File: src/rtl/cmul_seq_pkg.sv
// ============================================================================
// Module : cmul_seq_pkg
// Brief  : Shared types and helpers for the sequenced complex multiplier.
// Rev    : 1.0  initial release
// ============================================================================
`default_nettype none

package cmul_seq_pkg;

    localparam int unsigned c_STATE_W = 3;

    typedef enum logic [c_STATE_W-1:0] {
        ST_IDLE = 3'd0,
        ST_M0   = 3'd1,
        ST_M1   = 3'd2,
        ST_M2   = 3'd3,
        ST_M3   = 3'd4,
        ST_DONE = 3'd5
    } state_t;

    // One guard bit above the 2W product absorbs the add/sub of two products.
    function automatic int unsigned out_width(input int unsigned w);
        return 2 * w + 1;
    endfunction

endpackage

`default_nettype wire

File: src/rtl/cmul_seq_smul.sv
// ============================================================================
// Module : cmul_seq_smul
// Brief  : Combinational signed W x W -> 2W multiplier (the shared resource).
// Rev    : 1.0  initial release
// ============================================================================
`default_nettype none

module cmul_seq_smul #(
    parameter int W = 8
) (
    input  logic signed [W-1:0]   i_x,
    input  logic signed [W-1:0]   i_y,
    output logic signed [2*W-1:0] o_p
);

    assign o_p = i_x * i_y;

endmodule

`default_nettype wire

File: src/rtl/cmul_seq.sv
// ============================================================================
// Module : cmul_seq
// Brief  : Complex multiplier p = a*b sequenced over one shared real multiplier.
// Rev    : 1.0  initial release
// ============================================================================
`default_nettype none

module cmul_seq
    import cmul_seq_pkg::*;
#(
    parameter  int W  = 8,
    localparam int OW = int'(out_width(W))
) (
    input  logic            clk,
    input  logic            rst,
    input  logic            in_valid,
    output logic            in_ready,
    input  logic [2*W-1:0]  a,
    input  logic [2*W-1:0]  b,
    output logic            out_valid,
    input  logic            out_ready,
    output logic [2*OW-1:0] p,
    output logic            busy
);

    state_t                r_state;
    logic signed [W-1:0]   r_ar;
    logic signed [W-1:0]   r_ai;
    logic signed [W-1:0]   r_br;
    logic signed [W-1:0]   r_bi;
    logic signed [OW-1:0]  r_acc_re;
    logic signed [OW-1:0]  r_acc_im;
    logic [2*OW-1:0]       r_p;
    logic                  r_out_valid;
    logic                  r_busy;

    logic signed [W-1:0]   w_mx;
    logic signed [W-1:0]   w_my;
    logic signed [2*W-1:0] w_prod;
    logic signed [OW-1:0]  w_prod_ext;
    logic signed [OW-1:0]  w_im_sum;

    // Operand pairing per state: ar*br, ai*bi, ar*bi, ai*br.
    always_comb begin
        w_mx = r_ar;
        w_my = r_br;
        case (r_state)
            ST_M1:   begin w_mx = r_ai; w_my = r_bi; end
            ST_M2:   begin w_mx = r_ar; w_my = r_bi; end
            ST_M3:   begin w_mx = r_ai; w_my = r_br; end
            default: begin w_mx = r_ar; w_my = r_br; end
        endcase
    end

    cmul_seq_smul #(
        .W (W)
    ) u_smul (
        .i_x (w_mx),
        .i_y (w_my),
        .o_p (w_prod)
    );

    assign w_prod_ext = {{(OW-2*W){w_prod[2*W-1]}}, w_prod};
    assign w_im_sum   = r_acc_im + w_prod_ext;

    always_ff @(posedge clk) begin
        if (rst) begin
            r_state     <= ST_IDLE;
            r_ar        <= '0;
            r_ai        <= '0;
            r_br        <= '0;
            r_bi        <= '0;
            r_acc_re    <= '0;
            r_acc_im    <= '0;
            r_p         <= '0;
            r_out_valid <= 1'b0;
            r_busy      <= 1'b0;
        end else begin
            case (r_state)
                ST_IDLE: begin
                    if (in_valid) begin
                        r_ar    <= a[2*W-1:W];
                        r_ai    <= a[W-1:0];
                        r_br    <= b[2*W-1:W];
                        r_bi    <= b[W-1:0];
                        r_busy  <= 1'b1;
                        r_state <= ST_M0;
                    end
                end
                ST_M0: begin
                    r_acc_re <= w_prod_ext;
                    r_state  <= ST_M1;
                end
                ST_M1: begin
                    r_acc_re <= r_acc_re - w_prod_ext;
                    r_state  <= ST_M2;
                end
                ST_M2: begin
                    r_acc_im <= w_prod_ext;
                    r_state  <= ST_M3;
                end
                ST_M3: begin
                    r_acc_im    <= w_im_sum;
                    r_p         <= {r_acc_re, w_im_sum};
                    r_busy      <= 1'b0;
                    r_out_valid <= 1'b1;
                    r_state     <= ST_DONE;
                end
                ST_DONE: begin
                    if (out_ready) begin
                        r_out_valid <= 1'b0;
                        r_state     <= ST_IDLE;
                    end
                end
                default: begin
                    r_out_valid <= 1'b0;
                    r_busy      <= 1'b0;
                    r_state     <= ST_IDLE;
                end
            endcase
        end
    end

    assign in_ready  = (r_state == ST_IDLE);
    assign out_valid = r_out_valid;
    assign busy      = r_busy;
    assign p         = r_p;

endmodule

`default_nettype wire

File: config.mk
export PLATFORM = asap7
export DESIGN_NAME = cmul_seq
export DESIGN_NICKNAME = d
export VERILOG_FILES = /design/src/rtl/cmul_seq_pkg.sv /design/src/rtl/cmul_seq_smul.sv /design/src/rtl/cmul_seq.sv
export SDC_FILE = /design/constraint.sdc
export NUM_CORES = 1
export LEC_CHECK = 0
export BUFFER_PORTS_ARGS = -buffer_cell BUFx4_ASAP7_75t_R
export CORE_ASPECT_RATIO = 1.75
export CORE_MARGIN = 1
export CORE_UTILIZATION = 56
export CORNER = TC
export CTS_CLUSTER_DIAMETER = 50
export DETAILED_ROUTE_END_ITERATION = 6
export PLACE_DENSITY = 0.78
export SLEW_MARGIN = 40
export SYNTH_ARGS = -nofsm -noshare
export SYNTH_HDL_FRONTEND = slang
export SYNTH_SLANG_ARGS = --single-unit
File: constraint.sdc
# times in ps, capacitances in fF
create_clock -name clk -period 1081 [get_ports clk]
set_clock_uncertainty 5 [all_clocks]
set_input_delay 108.1 -clock clk [delete_from_list [all_inputs] [get_ports clk]]
set_output_delay 108.1 -clock clk [all_outputs]
set_load 0.5 [all_outputs]
After elaboration in Yosys (flattened, before gate mapping)
Index checks and enable logic that the tools add are counted.
{"block": "op_classes", "eq_ne": 7, "n_bitwise": 2, "addsub": 2, "reduce_logical": 11, "n_mul": 1, "n_mux": 11}
{"operator": "17-bit case mux with 2 select lines", "count": 2}
{"operator": "3-bit case mux with 6 select lines", "count": 1}
{"operator": "17-bit by 16-bit adder with 17-bit output", "count": 1}
{"operator": "17-bit by 16-bit subtractor with 17-bit output", "count": 1}
{"operator": "8-bit by 8-bit multiplier with 16-bit output", "count": 1}
{"operator": "8-bit 2-to-1 mux", "count": 2}
{"operator": "2-bit AND reduction", "count": 4}
{"operator": "4-bit OR reduction", "count": 2}
{"operator": "3-bit by 2-bit equality test with 1-bit output (second input constant)", "count": 2}
{"operator": "3-bit equality test (second input constant)", "count": 2}
{"operator": "3-bit 2-to-1 mux", "count": 2}
{"operator": "2-bit inequality test (second input constant)", "count": 2}
{"operator": "2-bit nonzero test", "count": 2}
{"operator": "2-bit OR reduction", "count": 2}
{"operator": "3-bit by 1-bit equality test with 1-bit output (second input constant)", "count": 1}
{"operator": "3-bit zero test", "count": 1}
{"operator": "1-bit case mux with 3 select lines", "count": 1}
{"operator": "1-bit 2-to-1 mux", "count": 2}
{"operator": "1-bit NOT", "count": 2}
{"operator": "1-bit case mux with 2 select lines", "count": 1}
{"block": "word_totals", "elab_cells": 44, "in_bits": 36, "reg_bits": 105, "output_inout_bits": 37}

Depth between registers and ports, before layout
Gate-level depths: netlist (run 1).
{"block": "depth", "depth_word": 6, "depth_mapped": 31, "depth_no_buf": 28}

Modules after synthesis
From an unflattened synthesis (run 1), not the netlist that was laid out.
{"block": "unflattened", "cells_unflattened": 1246, "hier_area_um2": 148.264}
{"mod": "cmul_seq", "n_inst": 1, "seq_area_each_um2": 30.618, "cells_each": 912, "area_per_inst_um2": 111.129}
{"mod": "cmul_seq_smul", "n_inst": 1, "seq_area_each_um2": 0.000, "cells_each": 334, "area_per_inst_um2": 37.135}

Worst setup path after synthesis (run 1)
Ideal clock, no wire load.
{"block": "synth_timing", "path_kind": "reg-to-reg", "startpoint": "reg r_state[1]", "endpoint": "reg r_acc_im[16]", "synth_period_minus_slack_ps": 1064.6, "setup_time_ps": 6.4, "n_path_buf": 2, "required_ps": 1069.6, "arrival_time_ps": 1053.2, "slack_ps": 16.4, "stages_incl_launch_ff": 31, "path_cell_list": "DFFHQNx1 -> BUFx6f -> XOR2x2 -> NAND2x1 -> NAND2x1 -> OA21x2 -> BUFx2 -> AND2x2 -> XNOR2x2 -> XNOR2x2 -> XNOR2x2 -> XOR2x2 -> FAx1 -> INVx1 -> FAx1 -> INVx1 -> FAx1 -> FAx1 -> INVx1 -> FAx1 -> INVx1 -> MAJx2 -> MAJx2 -> MAJx2 -> MAJx2 -> MAJx2 -> MAJx2 -> MAJx2 -> OA211x2 -> OR3x1 -> AO221x1"}
{"block": "synth_via", "elab_chain_cells": 6, "word_cells_on_any_way": 11, "classes_between": "1 x add/sub; 1 x mul; 3 x eq/ne; 3 x mux; 3 x reduce/logical"}
{"element": "start, declared", "line_no": "cmul_seq.sv:26", "text": "state_t r_state;"}
{"element": "start signal, assigned", "line_no": "cmul_seq.sv:68", "text": "r_state <= ST_IDLE;"}
{"element": "start signal, assigned", "line_no": "cmul_seq.sv:87", "text": "r_state <= ST_M0;"}
{"element": "start signal, assigned", "line_no": "cmul_seq.sv:92", "text": "r_state <= ST_M1;"}
{"element": "3-bit equality test (tied with other cells)", "line_no": "cmul_seq.sv:47, cmul_seq.sv:79"}
{"element": "2-bit OR reduction (no line)"}
{"element": "8-bit 2-to-1 mux", "line_no": "cmul_seq.sv:47", "text": "case (r_state)"}
{"element": "8-bit by 8-bit multiplier with 16-bit output", "line_no": "cmul_seq_smul.sv:16", "text": "assign o_p = i_x * i_y;"}
{"element": "17-bit by 16-bit adder with 17-bit output", "line_no": "cmul_seq.sv:64", "text": "assign w_im_sum = r_acc_im + w_prod_ext;"}
{"element": "17-bit case mux with 2 select lines", "line_no": "cmul_seq.sv:79", "text": "case (r_state)"}
{"element": "end signal, assigned", "line_no": "cmul_seq.sv:99", "text": "r_acc_im <= w_prod_ext;"}
{"element": "end signal, assigned", "line_no": "cmul_seq.sv:103", "text": "r_acc_im <= w_im_sum;"}
{"element": "end, declared", "line_no": "cmul_seq.sv:32", "text": "logic signed [OW-1:0] r_acc_im;"}
Several ways; a longest one is shown, not always the timed one.
A chain may end at the register's enable or synchronous reset.

Worst setup path in the final report (run 1)
{"block": "layout_timing", "startpoint": "reg r_state[2]", "endpoint": "reg r_acc_im[16]"}
Same word-level chain as after synthesis.

==> results of run 1 <==
layer usage:
layer  vias to the layer above  part of all wire (%)  track usage, %
M5                           0                   1.8            2.42
M6                           0                     0               0
M2                        4784                    33            18.8
M1                        3429                     -               -
M7                           -                     0               0
M3                         313                    58            22.9
M4                          33                   6.7            2.22
critical path: stages, from the launching register on:
cell	delay, ps
DFFHQNx1	64
BUFx6f	32
INVx1	28
OR3x1	45
AND2x2	38
AND2x2	30
MAJx2	31
FAx1	64
XOR2x2	45
FAx1	54
INVx1	17
FAx1	58
INVx1	37
FAx1	35
FAx1	29
INVx1	24
FAx1	35
INVx1	28
MAJx2	36
MAJx2	34
MAJx2	31
MAJx2	35
MAJx2	33
MAJx2	34
MAJx2	39
OA211x2	36
OR3x1	29
AO221x1	30
final cells by class:
class                           instances  area, sq um
Clock buffer                           12         1.55
Clock inverter                          4        0.583
Fill cell                            1167         83.4
Inverter                              160         7.04
Multi-Input combinational cell        717         85.0
Sequential cell                       105         30.6
Tap cell                              146         4.26
Timing Repair Buffer                  101         11.1
per-stage QoR:
stage	worst slack (ps)	power [mW]	util (%)	instances
finish	31.3	1.09	62.7	1245
global route	1.06	1.13	62.7	1245
CTS	4.50	1.08	62.0	1238
detailed placement	-17.9	1.01	61.0	1220
global placement	-0.810	0.998	60.8	1218
floorplan	16.4	0.951	-	1038
cell families after synthesis:
| logic type | count (synthesis) | share of synthesized area [%] |
|---|---|---|
| buffers and inverters | 216 | 8.94 |
| XOR/XNOR | 80 | 10.1 |
| adder cells (fa/ha/maj) | 101 | 13.7 |
| AND/OR/NAND/NOR | 303 | 21.5 |
| flip-flops | 105 | 24.1 |
| AO/OA/AOI/OAI | 233 | 21.6 |
worst max path at each step:
stage | slack (ps) | from | end
after floorplan | 16 | r_state[1] | r_acc_im[16]
after global placement | -0.8 | r_state[2] | r_acc_im[16]
after detailed placement | -18 | r_state[2] | r_acc_im[16]
after CTS | 4 | r_state[2] | r_acc_im[16]
after global routing | 1 | r_state[2] | r_acc_im[16]
final | 31 | r_state[2] | r_acc_im[16]
flip-flops by register name, summed over array words and instances (netlist names):
register and flops:
r_acc_im 17, out_valid 1, busy 1, r_acc_re 17
p 34, r_ar 8, r_br 8, r_state 3
r_bi 8, r_ai 8
power breakdown:
group          internal, mW  switching, mW
clock network        0.0290         0.0408
registers             0.141         0.0158
logic                 0.423          0.440
total                 0.593          0.496
repair_timing:
item,CTS,global route
setup buffers,2,3
pin swaps,1,3
setup endpoints to repair,2,6
cell usage in the layout (no fill, tap or decap), drive strengths merged, types with 2 or more instances in the layout:
cell type / n
AO21: 42
FA: 57
INV: 163
NOR2: 51
NOR3: 6
AO222: 2
BUF: 113
OAI21: 5
AOI22: 4
OR3: 18
OR4: 9
OA31: 2
AOI21: 21
OR2: 11
OA222: 9
OA22: 3
AND4: 11
XNOR2: 53
AND2: 67
AO221: 4
AND3: 35
MAJ: 44
OAI22: 5
AO32: 7
OA211: 74
AOI211: 6
NAND2: 93
XOR2: 27
DFFHQN: 105
OA21: 45
==> impl_metrics.tcl, run 1 <==
set metrics [dict create \
    cts_made_buffers 9 \
    setup_violations 0 \
    post_cts_resized 0 \
    hpwl_um 1790 \
    worst_pin_slew_ps 140 \
    final.setup.tns_ps 0 \
    min_period_ps 1050 \
    fin_crit_sh_pct 97.1 \
    start_kind "register" \
    crit_arrival_ps 1112 \
    yosysUniqueCellTypes 41 \
    yosys_warnings 1 \
    ys_seq_area_share_pct 24.1 \
    m4_length_um 149 \
    globalplace.congestion 0.542 \
    cp.required_ps 1144 \
    vias 8559 \
    dpl-instance-area_sq_um 136 \
    yosysTopAreaCell "DFFHQNx1" \
    drive_gt1_share_pct 41.5 \
    wl_m3_um 1300 \
    nets 1187 \
    hp-class "reg -> reg" \
    wl_m2_um 744 \
    status "finished, final reports clean" \
    syn_nets 1131 \
    grt_pass1_vias 8081 \
    die_w_um 13.4 \
    overflow 0 \
    r2r_cells 27 \
    synth_async_sr_flop_share_pct 0 \
    core_sq_um 224 \
    cts-root-buf "BUFx4" \
    io_pins 73 \
    hold_path_end "p[13]" \
    syn_area_sq_um 127 \
    wire_per_inst_um 1.80 \
    p_per_area_nw_per_um2 7770 \
    synthCells 1038 \
    avgSynthCellArea_sq_um 0.122 \
    grt_first_pass_wirelength_um 3730 \
    clk_latency_ps 71 \
    grt_max_degree 86 \
    synth_common_cells "INVx1 (159), DFFHQNx1 (105), NAND2x1 (93)" \
    synth_top_cell_area_share_pct 24.1 \
    yosysMostFrequentCell "INVx1" \
    htree_levels 3 \
    path_max_fanout 25 \
    cts_tree "done" \
    rows 73 \
    routed_wl_um 2240 \
    timing.final.max_slew_violations 0 \
    rsz0062_at_grt "false" \
    via_per_inst 6.87 \
    cts_buffer_depth 2 \
    fin_area_sq_um 140 \
    worstSetupPathType "reg -> reg" \
    drc 0 \
    synthTopCellsByArea "DFFHQNx1 (24%), FAx1 (9.2%), OA211x2 (6.8%)" \
    leakage_nw 130 \
    ys.flop_type "DFFHQNx1" \
    cts.sinks 105 \
    num_antenna_cells 0 \
    ys_ff_latch 105 \
    detail-route-antenna-nets 0 \
    grt_usage_pct 9.68 \
    drt_iter0_markers 180 \
    maxCapViolCount 0 \
    firstDrtPassIters 4 \
    max-vdd-ir-drop_uv 2350 \
    fmax_mhz 953 \
    dieArea_sq_um 293 \
    ff2ff_setup_slack_ps 31 \
    hold_ws_ps 48.6 \
    finalHoldViolCount 0 \
    relSlewSlack_pct 56.4 \
    path_clk_slew_ps 31 \
    reg2reg_to "r_acc_im[16]" \
    port_buffers 72 \
    fp.dieH_um 21.9 \
    area_growth_syn_to_layout_pct 10.3 \
    hold_depth 1 \
    end_kind "register" \
    initial_core_util_pct 56.8 \
    r2r_start "r_state[2]" \
    hp-start "p[13]" \
    cts_hold_buf 0 \
]
Power figures use the tool's default switching activity.
==> run 2: changes to the inputs <==
CELL_PAD_IN_SITES_DETAIL_PLACEMENT = 1   (was unset)
CELL_PAD_IN_SITES_GLOBAL_PLACEMENT = 1   (was unset)
CORE_UTILIZATION = 44   (was 56)
PLACE_DENSITY = 0.77   (was 0.78)
==> impl_metrics.tcl, run 2 (synthesis results as in run 1) <==
set metrics [dict create \
    p_per_area_nw_per_um2 7850 \
    final.setup.tns_ps 0 \
    timing.final.max_slew_violations 0 \
    worst_pin_slew_ps 140 \
    hpwl_um 2010 \
    max-vdd-ir-drop_uv 2460 \
    vias 8702 \
    core_sq_um 283 \
    num_antenna_cells 0 \
    hp-class "reg -> reg" \
    wire_per_inst_um 2.00 \
    fin_area_sq_um 141 \
    utilization_pct 49.9 \
    start_kind "register" \
    io_pins 73 \
    cts_made_buffers 9 \
    drc 0 \
    dpl-instance-area_sq_um 137 \
    min_period_ps 1043 \
    path_clk_slew_ps 20 \
    grt_first_pass_wirelength_um 4200 \
    p_total_mw 1.11 \
    cts_buffer_depth 2 \
    cts_tree "done" \
    via_per_inst 6.86 \
    maxCapViolCount 0 \
    fill_cells 1947 \
    rows 82 \
    slowest_stage "DFFHQNx1" \
    htree_levels 3 \
    worstSetupPathType "reg -> reg" \
    fin_crit_sh_pct 96.5 \
    dieArea_sq_um 363 \
    port_buffers 72 \
    cp_common_cell "MAJx2" \
    pre_cts_ws_ps -31.3 \
    critPathMaxStageDelay_ps 67 \
    fmax_mhz 958 \
    relSlewSlack_pct 56.3 \
    status "finished, final reports clean" \
    hold_ws_ps 49.8 \
    final_cells 1269 \
    path_max_fanout 8 \
    globalplace.congestion 0.535 \
    detail-route-antenna-nets 0 \
    die_w_um 14.8 \
    ff2ff_setup_slack_ps 38 \
    clk_latency_ps 59 \
    routed_wl_um 2540 \
    rsz0062_at_grt "false" \
    area_growth_syn_to_layout_pct 11.3 \
    grt_pass1_vias 8686 \
    cp.required_ps 1130 \
    leakage_nw 132 \
    drive_gt1_share_pct 42.0 \
    grt_usage_pct 8.84 \
    largest_register_ffs 34 \
    nets 1194 \
    finalHoldViolCount 0 \
    multi_input_area_sq_um 85.1 \
    seq_area_sq_um 30.6 \
    layout.cells.most_common "INVx1" \
    overflow 0 \
    cts_hold_buf 0 \
    initial_core_util_pct 44.8 \
    final_cell_mix "INVx1 (157), DFFHQNx1 (105), NAND2x1 (92), OA211x2 (74), BUFx4 (72)" \
    grt_max_degree 86 \
    dp_cells 1240 \
    crit_arrival_ps 1092 \
    fp.dieH_um 24.5 \
    end_kind "register" \
    cts.sinks 105 \
    drt_iter0_markers 156 \
    cts-root-buf "BUFx8" \
    firstDrtPassIters 4 \
    setup_violations 0 \
    setup_slack_ps 37.7 \
]
-- run 2: area by class of cell --
type                    count  share of cell area [%]
multi-input cells         717                    60.2
flip-flops and latches    105                    21.7
repair buffers            108                    8.21
inverters                 160                    4.98
well taps                 164                    3.38
clock buffers              10                    1.20
clock inverters             5                   0.351
-- run 2: repair_timing --
| action | CTS | global route |
|---|---|---|
| endpoints found under the setup margin | 3 | 6 |
| resized for setup | 0 | 2 |
| hold endpoints to repair | 0 | 0 |
| cloned | 0 | 0 |
| pin swaps | 2 | 4 |
| setup buffers | 3 | 7 |
-- run 2: worst max-delay path, delay by kind of cell, from the launching register on --
family          cells  cell delay [ps]
fa+ha+maj          12              439
compound gates      3              104
buf+inv             5              118
simple gates        4              101
flops               1               67
xor+xnor            5              198
-- run 2: metal layers --
metal | wire [um] | vias to the layer above | track usage, % | part of all wire, %
M7 | 0 | - | 0 | 0
M6 | 0 | 0 | 0 | 0
M5 | 47 | 0 | 2.12 | 1.8
M4 | 116 | 35 | 1.75 | 4.6
M3 | 1460 | 254 | 21.2 | 57
M2 | 918 | 4971 | 17.2 | 36
M1 | - | 3442 | - | -
-- run 2: path summary, 6_finish.rpt --
check,depth (start not counted),startpoint,to
setup / recovery,29,r_state[1],r_acc_im[16]
hold / removal,1,p[13],p[13]
setup reg to reg,29,r_state[1],r_acc_im[16]
hold reg to reg,1,p[13],p[13]
-- run 2: power by group --
| part | switching, mW | internal [mW] |
|---|---|---|
| Combinational | 0.448 | 0.428 |
| Clock | 0.0426 | 0.0329 |
| Sequential | 0.0160 | 0.142 |
| Total | 0.507 | 0.603 |
==> run 3: changes to the inputs <==
PLACE_DENSITY = 0.82   (was 0.77)
==> impl_metrics.tcl, run 3 (synthesis results as in run 1) <==
set metrics [dict create \
    fin_area_sq_um 141 \
    cts.sinks 105 \
    hpwl_um 2010 \
    end_kind "register" \
    hp-class "reg -> reg" \
    drt_iter0_markers 218 \
    r2r_start "r_state[1]" \
    cts_tree "done" \
    area_growth_syn_to_layout_pct 11.0 \
    path_max_fanout 8 \
    finalHoldViolCount 0 \
    clkPwrFrac_pct 7.9 \
    cts_hold_buf 0 \
    start_kind "register" \
    cts_made_buffers 9 \
    crit_start "r_state[1]" \
    rows 82 \
    min_period_ps 1038 \
    hold_ws_ps 48.8 \
    rsz0062_at_grt "false" \
    maxCapViolCount 0 \
    wl_m3_um 1450 \
    drc 0 \
    hp-start "p[13]" \
    wl_m2_um 915 \
    p_total_mw 1.13 \
    max-vdd-ir-drop_uv 2840 \
    r2r_cells 29 \
    timing.final.max_slew_violations 0 \
    reg2reg_to "r_acc_im[16]" \
    grt_first_pass_wirelength_um 4130 \
    fmax_mhz 963 \
    grt_usage_pct 8.66 \
    cts_buffer_depth 2 \
    path_clk_slew_ps 21 \
    crit_arrival_ps 1086 \
    combPwrFrac_pct 78.2 \
    core_sq_um 283 \
    wire_per_inst_um 1.99 \
    initial_core_util_pct 44.8 \
    status "finished, final reports clean" \
    detail-route-antenna-nets 0 \
    critPathCapture "r_acc_im[16]" \
    setup_violations 0 \
    multi_input_area_sq_um 85.1 \
    io_pins 73 \
    dpl-instance-area_sq_um 137 \
    largest_register_ffs 34 \
    setup_slack_ps 43.1 \
    via_per_inst 6.82 \
    leakage_nw 131 \
    p_sw_uw 508 \
    switching_share_pct 45.0 \
    fp.dieH_um 24.5 \
    fin_crit_sh_pct 96.0 \
    firstDrtPassIters 3 \
    vias 8645 \
    port_buffers 72 \
    slowest_stage "DFFHQNx1" \
    globalplace.congestion 0.549 \
    seq_area_sq_um 30.6 \
    final.setup.tns_ps 0 \
    m4_length_um 115 \
    share_seq_of_total_power_pct 14.0 \
    critPathMaxStageDelay_ps 68 \
    fill_cells 1935 \
    utilization_pct 49.8 \
    grt_max_degree 75 \
    dieArea_sq_um 363 \
    die_w_um 14.8 \
    drive_gt1_share_pct 41.9 \
    final_cells 1267 \
    cp_common_cell "MAJx2" \
    worst_pin_slew_ps 172 \
    worstSetupPathType "reg -> reg" \
    final_cell_mix "INVx1 (158), DFFHQNx1 (105), NAND2x1 (92), OA211x2 (74), BUFx4 (72)" \
    clk_latency_ps 59 \
    cp.required_ps 1129 \
    routed_wl_um 2520 \
    p_per_area_nw_per_um2 8000 \
    cts-root-buf "BUFx8" \
    pre_cts_ws_ps -28.7 \
    overflow 0 \
    num_antenna_cells 0 \
    nets 1191 \
    layout.cells.most_common "INVx1" \
    relSlewSlack_pct 46.3 \
    dp_cells 1239 \
    ff2ff_setup_slack_ps 43 \
    p_int_uw 621 \
    grt_pass1_vias 8638 \
    htree_levels 3 \
]
==> run 3: layer usage <==
metal	GRT usage, %	share of wire, %
M2	17.1	36
M3	20.9	57
M4	1.54	4.6
M5	1.78	1.5
M6	0	0
M7	0	0
==> run 3: worst min path at each step <==
stage	to	cells past startpoint
3_3_place_gp	p[13]	1
3_5_place_dp	p[13]	1
4_1_cts	p[13]	1
6_report	p[13]	1
2_1_floorplan	p[13]	1
5_1_grt	p[13]	1
==> run 3: worst max-delay path, delay by kind of cell (launching register included) <==
kind | cells | cell delay [ps]
AOI/OAI and AO/OA | 3 | 104
and+or+nand+nor | 4 | 100
adders and majority gates | 12 | 435
buffers and inverters | 5 | 119
xor gates and xnor gates | 5 | 198
DFF | 1 | 68
==> run 3: power by group through the flow <==
stage | logic (mW) | registers [mW] | clock network [mW]
finish | 0.882 | 0.158 | 0.0888
global route | 0.922 | 0.159 | 0.0932
CTS | 0.863 | 0.158 | 0.0898
detailed placement | 0.855 | 0.163 | 0
global placement | 0.839 | 0.162 | 0
floorplan | 0.791 | 0.160 | 0
==> run 3: layout make-up <==
type	instances	area share (%)
tap	164	3.39
timing repair buffer	105	7.63
inverter	160	4.98
multi-input combinational	717	60.3
clock inverter	3	0.238
sequential	105	21.7
clock buffer	13	1.71
==> run 3: what timing repair did <==
item	in CTS	in global routing
gates cloned	0	0
pin swaps	2	5
endpoints found under the setup margin	3	6
setup buffers	3	7
resized for setup	0	2
